File: config.mk
export PLATFORM = asap7
export DESIGN_NAME = seq_detector_param
export DESIGN_NICKNAME = d
export VERILOG_FILES = /design/src/rtl/seq_det_pkg.sv /design/src/rtl/seq_det_hist.sv /design/src/rtl/seq_detector_param.sv
export SDC_FILE = /design/constraint.sdc
export NUM_CORES = 1
export LEC_CHECK = 0
export BUFFER_PORTS_ARGS = -buffer_cell BUFx2_ASAP7_75t_R
export CORE_MARGIN = 1.2
export CORE_UTILIZATION = 50
export CORNER = WC
export CTS_BUF_LIST = BUFx2_ASAP7_75t_R BUFx4_ASAP7_75t_R BUFx8_ASAP7_75t_R
export CTS_CLUSTER_DIAMETER = 15
export DETAILED_ROUTE_END_ITERATION = 16
export GPL_TIMING_DRIVEN = 0
export PLACE_DENSITY_LB_ADDON = 0.08
export SLEW_MARGIN = 20
export SYNTH_ARGS = -nofsm -noshare
export SYNTH_HDL_FRONTEND = slang
export SYNTH_SLANG_ARGS = --single-unit
File: constraint.sdc
# times in ps, capacitances in fF
create_clock -name clk -period 510 [get_ports clk]
set_clock_uncertainty 10 [all_clocks]
set_input_delay 76.5 -clock clk [delete_from_list [all_inputs] [get_ports clk]]
set_output_delay 76.5 -clock clk [all_outputs]
set_load 2 [all_outputs]
File: src/rtl/seq_det_pkg.sv
// Shared types and helpers for the parameterised serial sequence detector.
// Optional match counter is enabled by defining SEQ_DETECTOR_MATCH_CNT_EN.
package seq_det_pkg;

   typedef enum logic [1:0] {
      IDLE   = 2'd0,
      FILL   = 2'd1,
      DETECT = 2'd2
   } state_t;

   localparam int unsigned MIN_LEN = 2;

   // Clamp a requested pattern length into MIN_LEN..max_len.
   function automatic int unsigned clamp_len(input int unsigned len,
                                             input int unsigned max_len);
      if (len < MIN_LEN) return MIN_LEN;
      if (len > max_len) return max_len;
      return len;
   endfunction

endpackage

File: src/rtl/seq_det_hist.sv
// History shift register and fill counter for the sequence detector.
// Macro SEQ_DETECTOR_MATCH_CNT_EN does not affect this block.
module seq_det_hist
   import seq_det_pkg::*;
#(
   parameter int unsigned MAX_LEN = 8,
   parameter int unsigned LEN_W   = $clog2(MAX_LEN + 1)
) (
   input  logic               clk,
   input  logic               rst,
   input  logic               clr_all,
   input  logic               clr_fill,
   input  logic               shift,
   input  logic               inc,
   input  logic               din,
   output logic [MAX_LEN-1:0] history,
   output logic [LEN_W-1:0]   fill
);

   // Newest bit enters at bit 0; clr_all wipes both history and fill.
   always_ff @(posedge clk or negedge rst) begin
      if (!rst) begin
         history <= '0;
         fill    <= '0;
      end else if (clr_all) begin
         history <= '0;
         fill    <= '0;
      end else begin
         if (shift)
            history <= {history[MAX_LEN-2:0], din};
         if (clr_fill)
            fill <= '0;
         else if (inc)
            fill <= fill + LEN_W'(1);
      end
   end

endmodule

File: src/rtl/seq_detector_param.sv
// Parameterised serial pattern detector with runtime-loadable pattern,
// length and overlap mode. Define SEQ_DETECTOR_MATCH_CNT_EN to include a
// saturating match counter; otherwise match_cnt is tied to zero.
module seq_detector_param
   import seq_det_pkg::*;
#(
   parameter int unsigned MAX_LEN = 8,
   parameter int unsigned CNT_W   = 16
) (
   input  logic                           clk,
   input  logic                           rst,
   input  logic                           in_valid,
   input  logic                           in,
   input  logic                           cfg_load,
   input  logic [MAX_LEN-1:0]             cfg_pattern,
   input  logic [$clog2(MAX_LEN+1)-1:0]   cfg_len,
   input  logic                           cfg_overlap,
   output logic                           match,
   output logic                           busy,
   output logic [CNT_W-1:0]               match_cnt
);

   localparam int unsigned LEN_W = $clog2(MAX_LEN + 1);

   state_t               state, state_nxt;
   logic [MAX_LEN-1:0]   pat;
   logic [LEN_W-1:0]     len;
   logic                 ovl;
   logic [MAX_LEN-1:0]   history;
   logic [LEN_W-1:0]     fill;
   logic [MAX_LEN-1:0]   hist_next_c;
   logic [MAX_LEN-1:0]   mask_c;
   logic                 hit_c;
   logic                 match_nxt;
   logic                 clr_all, clr_fill, shift, inc;

   seq_det_hist #(
      .MAX_LEN (MAX_LEN),
      .LEN_W   (LEN_W)
   ) u_hist (
      .clk      (clk),
      .rst      (rst),
      .clr_all  (clr_all),
      .clr_fill (clr_fill),
      .shift    (shift),
      .inc      (inc),
      .din      (in),
      .history  (history),
      .fill     (fill)
   );

   // Compare the history as it will look after this bit shifts in.
   always_comb begin
      hist_next_c = {history[MAX_LEN-2:0], in};
      mask_c      = '0;
      for (int unsigned i = 0; i < MAX_LEN; i++)
         mask_c[i] = (i < 32'(len));
      hit_c = (((hist_next_c ^ pat) & mask_c) == '0);
   end

   // Next-state, history control and match decision.
   always_comb begin
      state_nxt = state;
      match_nxt = 1'b0;
      clr_all   = 1'b0;
      clr_fill  = 1'b0;
      shift     = 1'b0;
      inc       = 1'b0;
      if (cfg_load) begin
         clr_all   = 1'b1;
         state_nxt = FILL;
      end else if (in_valid) begin
         unique case (state)
            FILL: begin
               shift = 1'b1;
               inc   = 1'b1;
               if (fill + LEN_W'(1) == len) begin
                  state_nxt = DETECT;
                  match_nxt = hit_c;
                  if (hit_c && !ovl) begin
                     clr_fill  = 1'b1;
                     state_nxt = FILL;
                  end
               end
            end
            DETECT: begin
               shift     = 1'b1;
               match_nxt = hit_c;
               if (hit_c && !ovl) begin
                  clr_fill  = 1'b1;
                  state_nxt = FILL;
               end
            end
            default: ;
         endcase
      end
   end

   // State, configuration and output registers.
   always_ff @(posedge clk or negedge rst) begin
      if (!rst) begin
         state <= IDLE;
         match <= 1'b0;
         busy  <= 1'b0;
         pat   <= '0;
         len   <= LEN_W'(MIN_LEN);
         ovl   <= 1'b0;
      end else begin
         state <= state_nxt;
         match <= match_nxt;
         busy  <= (state_nxt != IDLE);
         if (cfg_load) begin
            pat <= cfg_pattern;
            len <= LEN_W'(clamp_len(32'(cfg_len), MAX_LEN));
            ovl <= cfg_overlap;
         end
      end
   end

`ifdef SEQ_DETECTOR_MATCH_CNT_EN
   logic [CNT_W-1:0] cnt;

   // Saturating count of match pulses; cfg_load leaves it alone.
   always_ff @(posedge clk or negedge rst) begin
      if (!rst)
         cnt <= '0;
      else if (match_nxt && (cnt != '1))
         cnt <= cnt + CNT_W'(1);
   end

   assign match_cnt = cnt;
`else
   assign match_cnt = '0;
`endif

endmodule

-- Word-level counts from Yosys, hierarchy flattened
Index checks and enable logic that the tools add are counted.
- register bits after elaboration: 28
- input port bits: 18
- output and inout port bits: 18
- add/sub/neg operators: 1
- order comparisons: 10
- eq/ne operators: 3
- mux-type cells: 36
- bitwise logic cells: 2
- reduce and logical (&&, ||, !) cells: 7
- operators with widths (cell ; number):
    2-to-1 mux 4 bit ; 6
    2-to-1 mux 1 bit ; 19
    less-than comparator 3 x 4 -> 1 bit, first input constant ; 4
    2-to-1 mux 7 bit ; 2
    2-to-1 mux 2 bit ; 6
    AND 8 bit ; 1
    logical NOT 8 bit ; 1
    less-than comparator 1 x 4 -> 1 bit, first input constant ; 2
    less-than comparator 2 x 4 -> 1 bit, first input constant ; 2
    XOR 8 bit ; 1
    adder 4 x 1 -> 4 bit, second input constant ; 1
    equality test 4 bit ; 1
    greater-than comparator 4 bit, second input constant ; 1
    less-than comparator 4 x 2 -> 1 bit, second input constant ; 1
    case mux 1 bit (2 select lines) ; 2
    case mux 2 bit (2 select lines) ; 1
    nonzero test 2 bit ; 2
    nonzero test 3 bit ; 1
    equality test 2 x 1 -> 1 bit, second input constant ; 1
    equality test 2 bit, second input constant ; 1
    OR reduction 2 bit ; 1
    logical AND 1 bit ; 1
    logical NOT 1 bit ; 1

-- Logic depth before layout (Yosys ltp)
Gate-level depths: netlist of the first run.
- depth in word-level cells: 11
- gate-level depth with buffers: 7
- mapped depth without buffers: 6

-- Cells and area by module
From an unflattened synthesis of the first run, not the netlist that was laid out.
- cells, all modules: 192
- area total of the unflattened synthesis: 26.273 um^2
- modules (own cells, without submodules) (module ; instances ; cells an instance ; area an instance (um^2) ; sequential area each (um^2)):
    seq_detector_param ; 1 ; 125 ; 16.636 ; 6.444
    seq_det_hist ; 1 ; 67 ; 9.637 ; 4.549

-- Least setup slack after synthesis of the first run
Ideal clock, no wire load.
- path type: flip-flop to flip-flop
- start: reg len[1]
- end: reg state[0]
- setup time: 13.3 ps
- arrival time: 416.5 ps
- setup slack: 70.2 ps
- cell stages (with the launch flop): 7
- buffers on the path: 0
- path through: DFFASRHQNx1 > AND2x2 > OA22x2 > OA211x2 > OA211x2 > OR3x1 > AO221x2
- cells in the longest elaborated chain, start to end: 9
- elaborated cells on any way between the ends: 18
- ends and longest elaborated chain (what ; RTL line ; source):
    from (decl) ; seq_detector_param.sv:27 ; logic [LEN_W-1:0] len;
    from (signal assigned) ; seq_detector_param.sv:106 ; len <= LEN_W'(MIN_LEN);
    from (signal assigned) ; seq_detector_param.sv:114 ; len <= LEN_W'(clamp_len(32'(cfg_len), MAX_LEN));
    less-than comparator 1 x 4 -> 1 bit (tied with other cells) ; seq_detector_param.sv:57 ; mask_c[i] = (i < 32'(len));
    AND 8 bit ; seq_detector_param.sv:58 ; hit_c = (((hist_next_c ^ pat) & mask_c) == '0);
    logical NOT 8 bit ; seq_detector_param.sv:58 ;
    logical AND 1 bit ; seq_detector_param.sv:80, seq_detector_param.sv:89 ;
    2-to-1 mux 2 bit ; seq_detector_param.sv:80 ; if (hit_c && !ovl) begin
    2-to-1 mux 2 bit ; seq_detector_param.sv:77 ; if (fill + LEN_W'(1) == len) begin
    case mux 2 bit (2 select lines) * ; seq_detector_param.sv:73 ; unique case (state)
    2-to-1 mux 2 bit * ; seq_detector_param.sv:72 ; end else if (in_valid) begin
    2-to-1 mux 2 bit * ; seq_detector_param.sv:69 ; if (cfg_load) begin
    net state_nxt[0] ; seq_detector_param.sv:25 ; state_t state, state_nxt;
    to (signal assigned) ; seq_detector_param.sv:109 ; state <= state_nxt;
    to (decl) ; seq_detector_param.sv:25 ;
The timed path passes the listed nets; every way through them passes the cells marked *.
A chain may end at the register's enable or synchronous reset.

-- Worst setup path in the final report of the first run
Same ends and word-level chain as after synthesis.

==> impl_metrics.tcl, run 1 <==
set metrics [dict create \
    status "complete, no violations" \
    hold_violations 0 \
    drive_above_1_share 0.371 \
    clk_latency_ps 79 \
    final_util 0.664 \
    maxCapViolCount 0 \
    vias 1571 \
    fp.coreArea_sq_um 44.1 \
    worst_pin_slew_ps 191 \
    seqCellArea_sq_um 10.6 \
    die_w_um 9.30 \
    layoutNonFillerInstCount 280 \
    htreeDepth 1 \
    drtPass1Iterations 3 \
    grt_pass1_vias 1508 \
    ys_seq_area_frac 0.446 \
    fin_ws_ps 45.5 \
    design.die.area_sq_um 86.5 \
    diodes 0 \
    dr_wl_m3_um 205 \
    maxSlewHeadroom 0.405 \
    avgSynthCellArea_sq_um 0.150 \
    floorplan.rows 24 \
    powerDensity_nw_per_um2 3250 \
    pin_count 36 \
    fin_tns_setup_ps 0 \
    path_clk_slew_ps 76 \
    fill_cells 233 \
    post-place-ws_ps 49.6 \
    nets 251 \
    drc 0 \
    synth_comb_area_leader "compound AO/OA/AOI/OAI gates" \
    ir_drop_mv 0.991 \
    synth-main-ff-cell "DFFASRHQNx1" \
    async_flop_share 1.00 \
    clockBufferDepth 2 \
    synth.distinct_cells 28 \
    fin_crit_sh 0.911 \
    synthTopCellsByArea "DFFASRHQNx1 45%, XNOR2x2 6.7%, BUFx2 6.4%" \
    drv_slew 0 \
    startpoint "len[1]" \
    numPortBuffers 18 \
    synth_fa_ha_area_frac 0 \
    grt_usage 0.0623 \
    vias_per_cell 5.61 \
    cp_max_fo 6 \
    cts_root_buffer "BUFx2" \
    p_leak_nw 266 \
    synth-simple-area-share 0.145 \
    topRoutingLayerUsed "M5" \
    ff2ff_path_depth 6 \
    dr.first_iter.drc_count 26 \
    hold_path_class "in2reg" \
    r2r-start "len[1]" \
    cp_data_arrival_time_ps 543 \
    synthMostInstantiatedCell "DFFASRHQNx1" \
    regToRegEndpoint "state[0]" \
    p_total_uw 95.2 \
    cts_buffers 3 \
    timing.fmax_mhz 2150 \
    whs_ps 6.78 \
    clock_sinks 28 \
    overflow 0 \
    rrSetupSlack_ps 45 \
    grt_pass1_wl_um 707 \
    fin_crit_ps 465 \
    cts_resized 0 \
    ys.warnings.count 1 \
    rsz0062_at_grt "false" \
    initial_utilization 0.540 \
    syn_inst 159 \
    die_height_um 9.30 \
    placed_area_sq_um 28.3 \
    crit_path_end "state[0]" \
    wl_m2_um 173 \
    postCtsSetupBuffers 0 \
    finalWeightedCongestion 0.497 \
    synth-xor-area-share 0.101 \
    multi_input_area_sq_um 10.8 \
    final_cell_area_sq_um 29.3 \
    syn_to_final_growth_pct 23.1 \
    crit_required_ps 589 \
    netlist_top_cells_count "28 x DFFASRHQNx1, 21 x BUFx2, 15 x AO21x1, 15 x INVx1, 13 x NOR2x1" \
    grt_max_degree 29 \
    setup_viol_count_final 0 \
    m4_wirelength_um 34 \
    critical_path_class "reg2reg" \
    worstSetupEndpointType "flip-flop" \
    syn_area_sq_um 23.8 \
    yosysTopAreaCell "DFFASRHQNx1" \
    ys_seq_elements 28 \
    dp_cells 267 \
    hold_buffers 4 \
    start_kind "flip-flop" \
    wl_um 434 \
    yosys.area.top_type_share 0.446 \
    ant_nets 0 \
    place_hpwl_um 336 \
    synth_compound_area_frac 0.206 \
    cts_tree "done" \
    wl_per_cell_um 1.55 \
]
==> power breakdown <==
group | switching (mW) | internal, mW
Combinational | 0.0154 | 0.0158
Sequential | 0.00349 | 0.0392
Clock | 0.0155 | 0.00555
Total | 0.0344 | 0.0605
==> worst min-delay path by stage <==
stage                      start  slack, ps  cells after the start                 to
3_5_place_dp   u_hist.history[6]         80                      1  u_hist.history[6]
5_1_grt           cfg_pattern[3]        0.9                      2             pat[3]
3_3_place_gp   u_hist.history[6]         79                      1  u_hist.history[6]
2_1_floorplan                rst         24                      0             len[1]
4_1_cts           cfg_pattern[6]        0.5                      2             pat[6]
6_report                      in          7                      3  u_hist.history[0]
==> sequential cells by signal (all words and copies together) (netlist names) <==
signal and flops:
state 2, ovl 1, pat 8, len 4, u_hist.history 7, u_hist.fill 4, match 1, busy 1
==> cell families (layout without fill, tap and decap cells) <==
logic type,count (synthesis),in the layout
XOR/XNOR,15,15
AND/OR/NAND/NOR,38,38
flip-flops,28,28
AO/OA/AOI/OAI,39,39
other,2,44
buffers and inverters,37,68
==> layer usage <==
metal  vias up  global-route usage
M3          86               0.118
M4          24              0.0168
M2         839               0.147
M6           0                   0
M5           0              0.0227
M1         622                   -
M7           -                   0
==> worst max-delay path, cell delays in order, from the launching register on <==
cell	delay, ps
DFFASRHQNx1	138
AND2x2	53
OA22x2	37
OA211x2	57
OA211x2	65
OR3x1	56
AO221x2	57
==> layout by cell type (no fill, tap or decap), drive strengths merged, types with 5 or more instances in the layout <==
cell,n
OAI22,7
NOR2,13
INV,16
TIEHI,28
XOR2,5
AND2,5
DFFASRHQN,28
TIELO,16
XNOR2,10
AO21,15
BUF,52
OR3,5
==> area by class of cell <==
class,count,area share
tie cells,44,0.0657
repair buffers,27,0.0672
well taps,48,0.0478
flip-flops and latches,28,0.362
clock buffers,3,0.00747
multi-input cells,92,0.367
inverters,15,0.0224
plain buffers,22,0.0572
clock inverters,1,0.00249
Note: power is estimated with default switching activity, not from simulation.
==> run 2: changes to the inputs <==
Settings changed: REMOVE_ABC_BUFFERS from default to 1.
==> run 2 against run 1 <==
  * Clock power about the same
  * Register-to-register slack got worse by 16 ps
  * Critical path depth unchanged
  * Total power decreased by 3.1%
  * Flip-flop and latch count unchanged
  * Via count decreased by 6.4%
  * Design area decreased by 5.7%
  * Sequential share of layout area increased by 2.2 points
  * Non-clock buffer count decreased by 22
  * Final cell count decreased by 7.9%
==> impl_metrics.tcl, run 2 (synthesized netlist as in run 1, its figures left out) <==
set metrics [dict create \
    status "complete, no violations" \
    drv_slew 0 \
    m4_wirelength_um 33 \
    drive_above_1_share 0.305 \
    grt_pass1_vias 1412 \
    path_common_cell "OA211x2" \
    grt_pass1_wl_um 646 \
    dr.first_iter.drc_count 33 \
    path_clk_slew_ps 76 \
    nets 229 \
    die_w_um 9.30 \
    crit_buf_inv 0 \
    regToRegEndpoint "state[0]" \
    largest-register "pat" \
    final_cell_area_sq_um 27.6 \
    p_leak_nw 223 \
    pin_count 36 \
    grt_usage 0.0560 \
    drtPass1Iterations 3 \
    wl_m2_um 173 \
    powerDensity_nw_per_um2 3340 \
    ir_drop_mv 1.04 \
    cts_root_buffer "BUFx2" \
    fp.coreArea_sq_um 44.1 \
    crit_family "compound AO/OA/AOI/OAI gates" \
    syn_to_final_growth_pct 16.1 \
    max_stage_delay_ps 155 \
    fin_tns_setup_ps 0 \
    critPathSlowestCell "DFFASRHQNx1" \
    finalWeightedCongestion 0.521 \
    ff2ff_path_depth 6 \
    min_from "in" \
    die_height_um 9.30 \
    top_regs "pat x8, u_hist.history x7" \
    final_common_cell "BUFx2" \
    final_cell_mix "30 x BUFx2, 28 x DFFASRHQNx1, 28 x TIEHIx1" \
    hold_violations 0 \
    cp_data_arrival_time_ps 557 \
    maxCapViolCount 0 \
    crit_required_ps 586 \
    hold_buffers 0 \
    htreeDepth 1 \
    setup_viol_count_final 0 \
    final_util 0.626 \
    cts_buffers 3 \
    largest_register_ffs 8 \
    clockBufferDepth 2 \
    start_kind "flip-flop" \
    maxSlewHeadroom 0.404 \
    clock_sinks 28 \
    holdPathEnd "u_hist.history[0]" \
    drc 0 \
    rrSetupSlack_ps 30 \
    worstSetupEndpointType "flip-flop" \
    vias_per_cell 5.70 \
    ant_nets 0 \
    design.die.area_sq_um 86.5 \
    fin_crit_ps 480 \
    vias 1470 \
    placed_area_sq_um 26.7 \
    grt_max_degree 29 \
    diodes 0 \
    r2r-start "len[3]" \
    wl_per_cell_um 1.51 \
    cts_resized 0 \
    numPortBuffers 19 \
    hold_path_class "in2reg" \
    worst_pin_slew_ps 191 \
    whs_ps 2.84 \
    place_hpwl_um 292 \
    initial_utilization 0.540 \
    fin_crit_sh 0.941 \
    crit_chain "AND2x2 > AO21x1 > OA211x2 > OA211x2 > OR3x1 > AO221x2" \
    timing.fmax_mhz 2080 \
    cp_max_fo 8 \
    wl_um 390 \
    dr_wl_m3_um 174 \
    critical_path_class "reg2reg" \
    cts_tree "done" \
    p_total_uw 92.3 \
    clk_latency_ps 79 \
    rsz0062_at_grt "false" \
    overflow 0 \
    postCtsSetupBuffers 0 \
    floorplan.rows 24 \
    worstHoldPathCells 3 \
]
[run 2: per-stage QoR]
stage,std cells,setup slack [ps]
2_1_floorplan,179,52.7
3_3_place_gp,246,35.6
3_5_place_dp,246,33.0
4_1_cts,250,31.8
5_1_grt,258,18.9
6_report,258,29.9
[run 2: area by class of cell]
type | count | area (sq um)
fillers | 243 | 16.5
multi-input cells | 92 | 10.8
flip-flops and latches | 28 | 10.6
repair buffers | 27 | 1.97
tie cells | 44 | 1.92
well taps | 48 | 1.40
inverters | 15 | 0.656
clock buffers | 3 | 0.219
clock inverters | 1 | 0.0729
[run 2: where the power goes]
group          internal [mW]  total (mW)  leakage, nW  switching (mW)
Sequential            0.0392      0.0437         60.7         0.00445
Combinational         0.0136      0.0274          159          0.0137
Clock                0.00554      0.0211         3.89          0.0156
Total                 0.0583      0.0923          223          0.0337
[run 2: layer usage]
metal	track usage	up-vias	share of wire
M1	-	578	-
M2	0.141	818	0.44
M3	0.100	68	0.45
M4	0.0219	6	0.085
M5	0.0106	0	0.021
M6	0	0	0
M7	0	-	0
[run 2: how the worst max path moves through the flow]
stage / start / to / slack [ps] / depth (start not counted)
2_1_floorplan: len[3] / state[0] / 53 / 6
3_3_place_gp: len[3] / state[0] / 36 / 6
3_5_place_dp: len[3] / state[0] / 33 / 6
4_1_cts: len[3] / state[0] / 32 / 6
5_1_grt: len[3] / state[1] / 19 / 6
6_report: len[3] / state[0] / 30 / 6
[run 2: worst min-delay path, cell delays in order]
cell     delay (ps)
BUFx2            26
INVx1            14
OAI22x1          13
==> run 3: changes to the inputs <==
Settings changed: CELL_PAD_IN_SITES_DETAIL_PLACEMENT from default to 0, CELL_PAD_IN_SITES_GLOBAL_PLACEMENT from default to 2, CORE_ASPECT_RATIO from default to 0.75, CORE_UTILIZATION 50 to 38.
==> run 3 against run 2 <==
  * Utilization fell by 16 points
  * Non-clock buffer count down 5
  * Register-to-register slack got worse by 6 ps
  * Clock power is 10% lower
  * Worst hold slack gained 2.5 ps
  * Largest cell class unchanged
  * Combinational power shrank 2%
  * Die area up 23%
  * Critical endpoint unchanged
==> impl_metrics.tcl, run 3 (synthesized netlist as in run 1, its figures left out) <==
set metrics [dict create \
    ff2ff_path_depth 6 \
    ant_nets 0 \
    design.die.area_sq_um 107 \
    largest-register "pat" \
    die_w_um 11.5 \
    fin_tns_setup_ps 0 \
    drv_slew 0 \
    cts_tree "done" \
    p_leak_nw 217 \
    maxSlewHeadroom 0.393 \
    wl_per_cell_um 1.59 \
    holdPathEnd "pat[4]" \
    min_from "cfg_pattern[4]" \
    cp_data_arrival_time_ps 551 \
    final_cell_mix "28 x DFFASRHQNx1, 28 x TIEHIx1, 25 x BUFx2" \
    start_kind "flip-flop" \
    cts_buffers 3 \
    grt_pass1_wl_um 666 \
    top_regs "pat x8, u_hist.history x7" \
    fin_crit_ps 486 \
    clk_latency_ps 76 \
    crit_family "compound AO/OA/AOI/OAI gates" \
    fin_ws_ps 24.2 \
    hold_path_class "in2reg" \
    clockBufferDepth 2 \
    pin_count 36 \
    hold_violations 0 \
    cts_root_buffer "BUFx2" \
    setup_viol_count_final 0 \
    grt_usage 0.0470 \
    rrSetupSlack_ps 24 \
    post-place-ws_ps 33.7 \
    wl_m2_um 192 \
    powerDensity_nw_per_um2 3300 \
    dr_wl_m3_um 163 \
    worst_pin_slew_ps 194 \
    grt_max_degree 29 \
    vias 1437 \
    maxCapViolCount 0 \
    final_util 0.462 \
    placed_area_sq_um 26.7 \
    cp_max_fo 8 \
    drc 0 \
    critPathSlowestCell "DFFASRHQNx1" \
    diodes 0 \
    drtPass1Iterations 3 \
    worstHoldPathCells 2 \
    path_clk_slew_ps 69 \
    timing.fmax_mhz 2060 \
    clock_sinks 28 \
    cts_resized 0 \
    critical_path_class "reg2reg" \
    vias_per_cell 5.70 \
    max_stage_delay_ps 153 \
    final_cell_area_sq_um 27.2 \
    regToRegEndpoint "state[0]" \
    postCtsSetupBuffers 0 \
    crit_required_ps 575 \
    initial_utilization 0.405 \
    m4_wirelength_um 36 \
    rsz0062_at_grt "false" \
    fp.coreArea_sq_um 58.8 \
    r2r-start "len[3]" \
    place_hpwl_um 314 \
    crit_chain "AND2x2 > AO21x1 > OA211x2 > OA211x2 > OR3x1 > AO221x2" \
    worstSetupEndpointType "flip-flop" \
    wl_um 401 \
    numPortBuffers 19 \
    die_height_um 9.25 \
    dr.first_iter.drc_count 28 \
    htreeDepth 1 \
    largest_register_ffs 8 \
    syn_to_final_growth_pct 14.2 \
    finalWeightedCongestion 0.553 \
    hold_buffers 0 \
    overflow 0 \
    nets 224 \
    ir_drop_mv 1.06 \
    floorplan.rows 24 \
    grt_pass1_vias 1394 \
    fin_crit_sh 0.953 \
    crit_buf_inv 0 \
    path_common_cell "OA211x2" \
    drive_above_1_share 0.284 \
    status "complete, no violations" \
]
run 3: cell count changes in the layout (fill, tap and decap cells not counted):
cell	previous run	this run
BUFx2	30	25
INVx3	1	0
run 3: layer usage:
layer / share of wire / vias to the layer above / GRT usage
M7: 0 / - / 0
M6: 0 / 0 / 0
M5: 0.020 / 0 / 0.00970
M4: 0.090 / 9 / 0.0251
M3: 0.41 / 67 / 0.0817
M2: 0.48 / 794 / 0.114
M1: - / 567 / -
run 3: worst register-to-register path, stage delays in order (launching register included):
cell,delay (ps)
DFFASRHQNx1,153
AND2x2,61
AO21x1,32
OA211x2,53
OA211x2,64
OR3x1,55
AO221x2,57
run 3: worst max path at each step:
stage	end	start	depth (start not counted)
finish	state[0]	len[3]	6
CTS	state[0]	len[3]	6
floorplan	state[0]	len[3]	6
detailed placement	state[0]	len[3]	6
global route	state[0]	len[3]	6
global placement	state[0]	len[3]	6
run 3: metrics by stage:
step | std cells | hold WS, ps | power, mW
2_1_floorplan | 179 | 23.7 | 0.0653
3_3_place_gp | 246 | 79.4 | 0.0710
3_5_place_dp | 246 | 79.8 | 0.0713
4_1_cts | 249 | 3.20 | 0.0900
5_1_grt | 252 | 0.0940 | 0.0937
6_report | 252 | 5.34 | 0.0896
run 3: cell type report:
class / count / area [sq um]
multi-input combinational: 92 / 10.8
tie: 44 / 1.92
timing repair buffer: 22 / 1.60
sequential: 28 / 10.6
inverter: 15 / 0.656
fill: 317 / 31.6
clock buffer: 3 / 0.219
tap: 48 / 1.40
run 3: report_power, final:
group | internal, mW | leakage [nW] | switching, mW
clock | 0.00480 | 2.83 | 0.0141
combinational | 0.0132 | 154 | 0.0136
sequential | 0.0392 | 60.7 | 0.00444
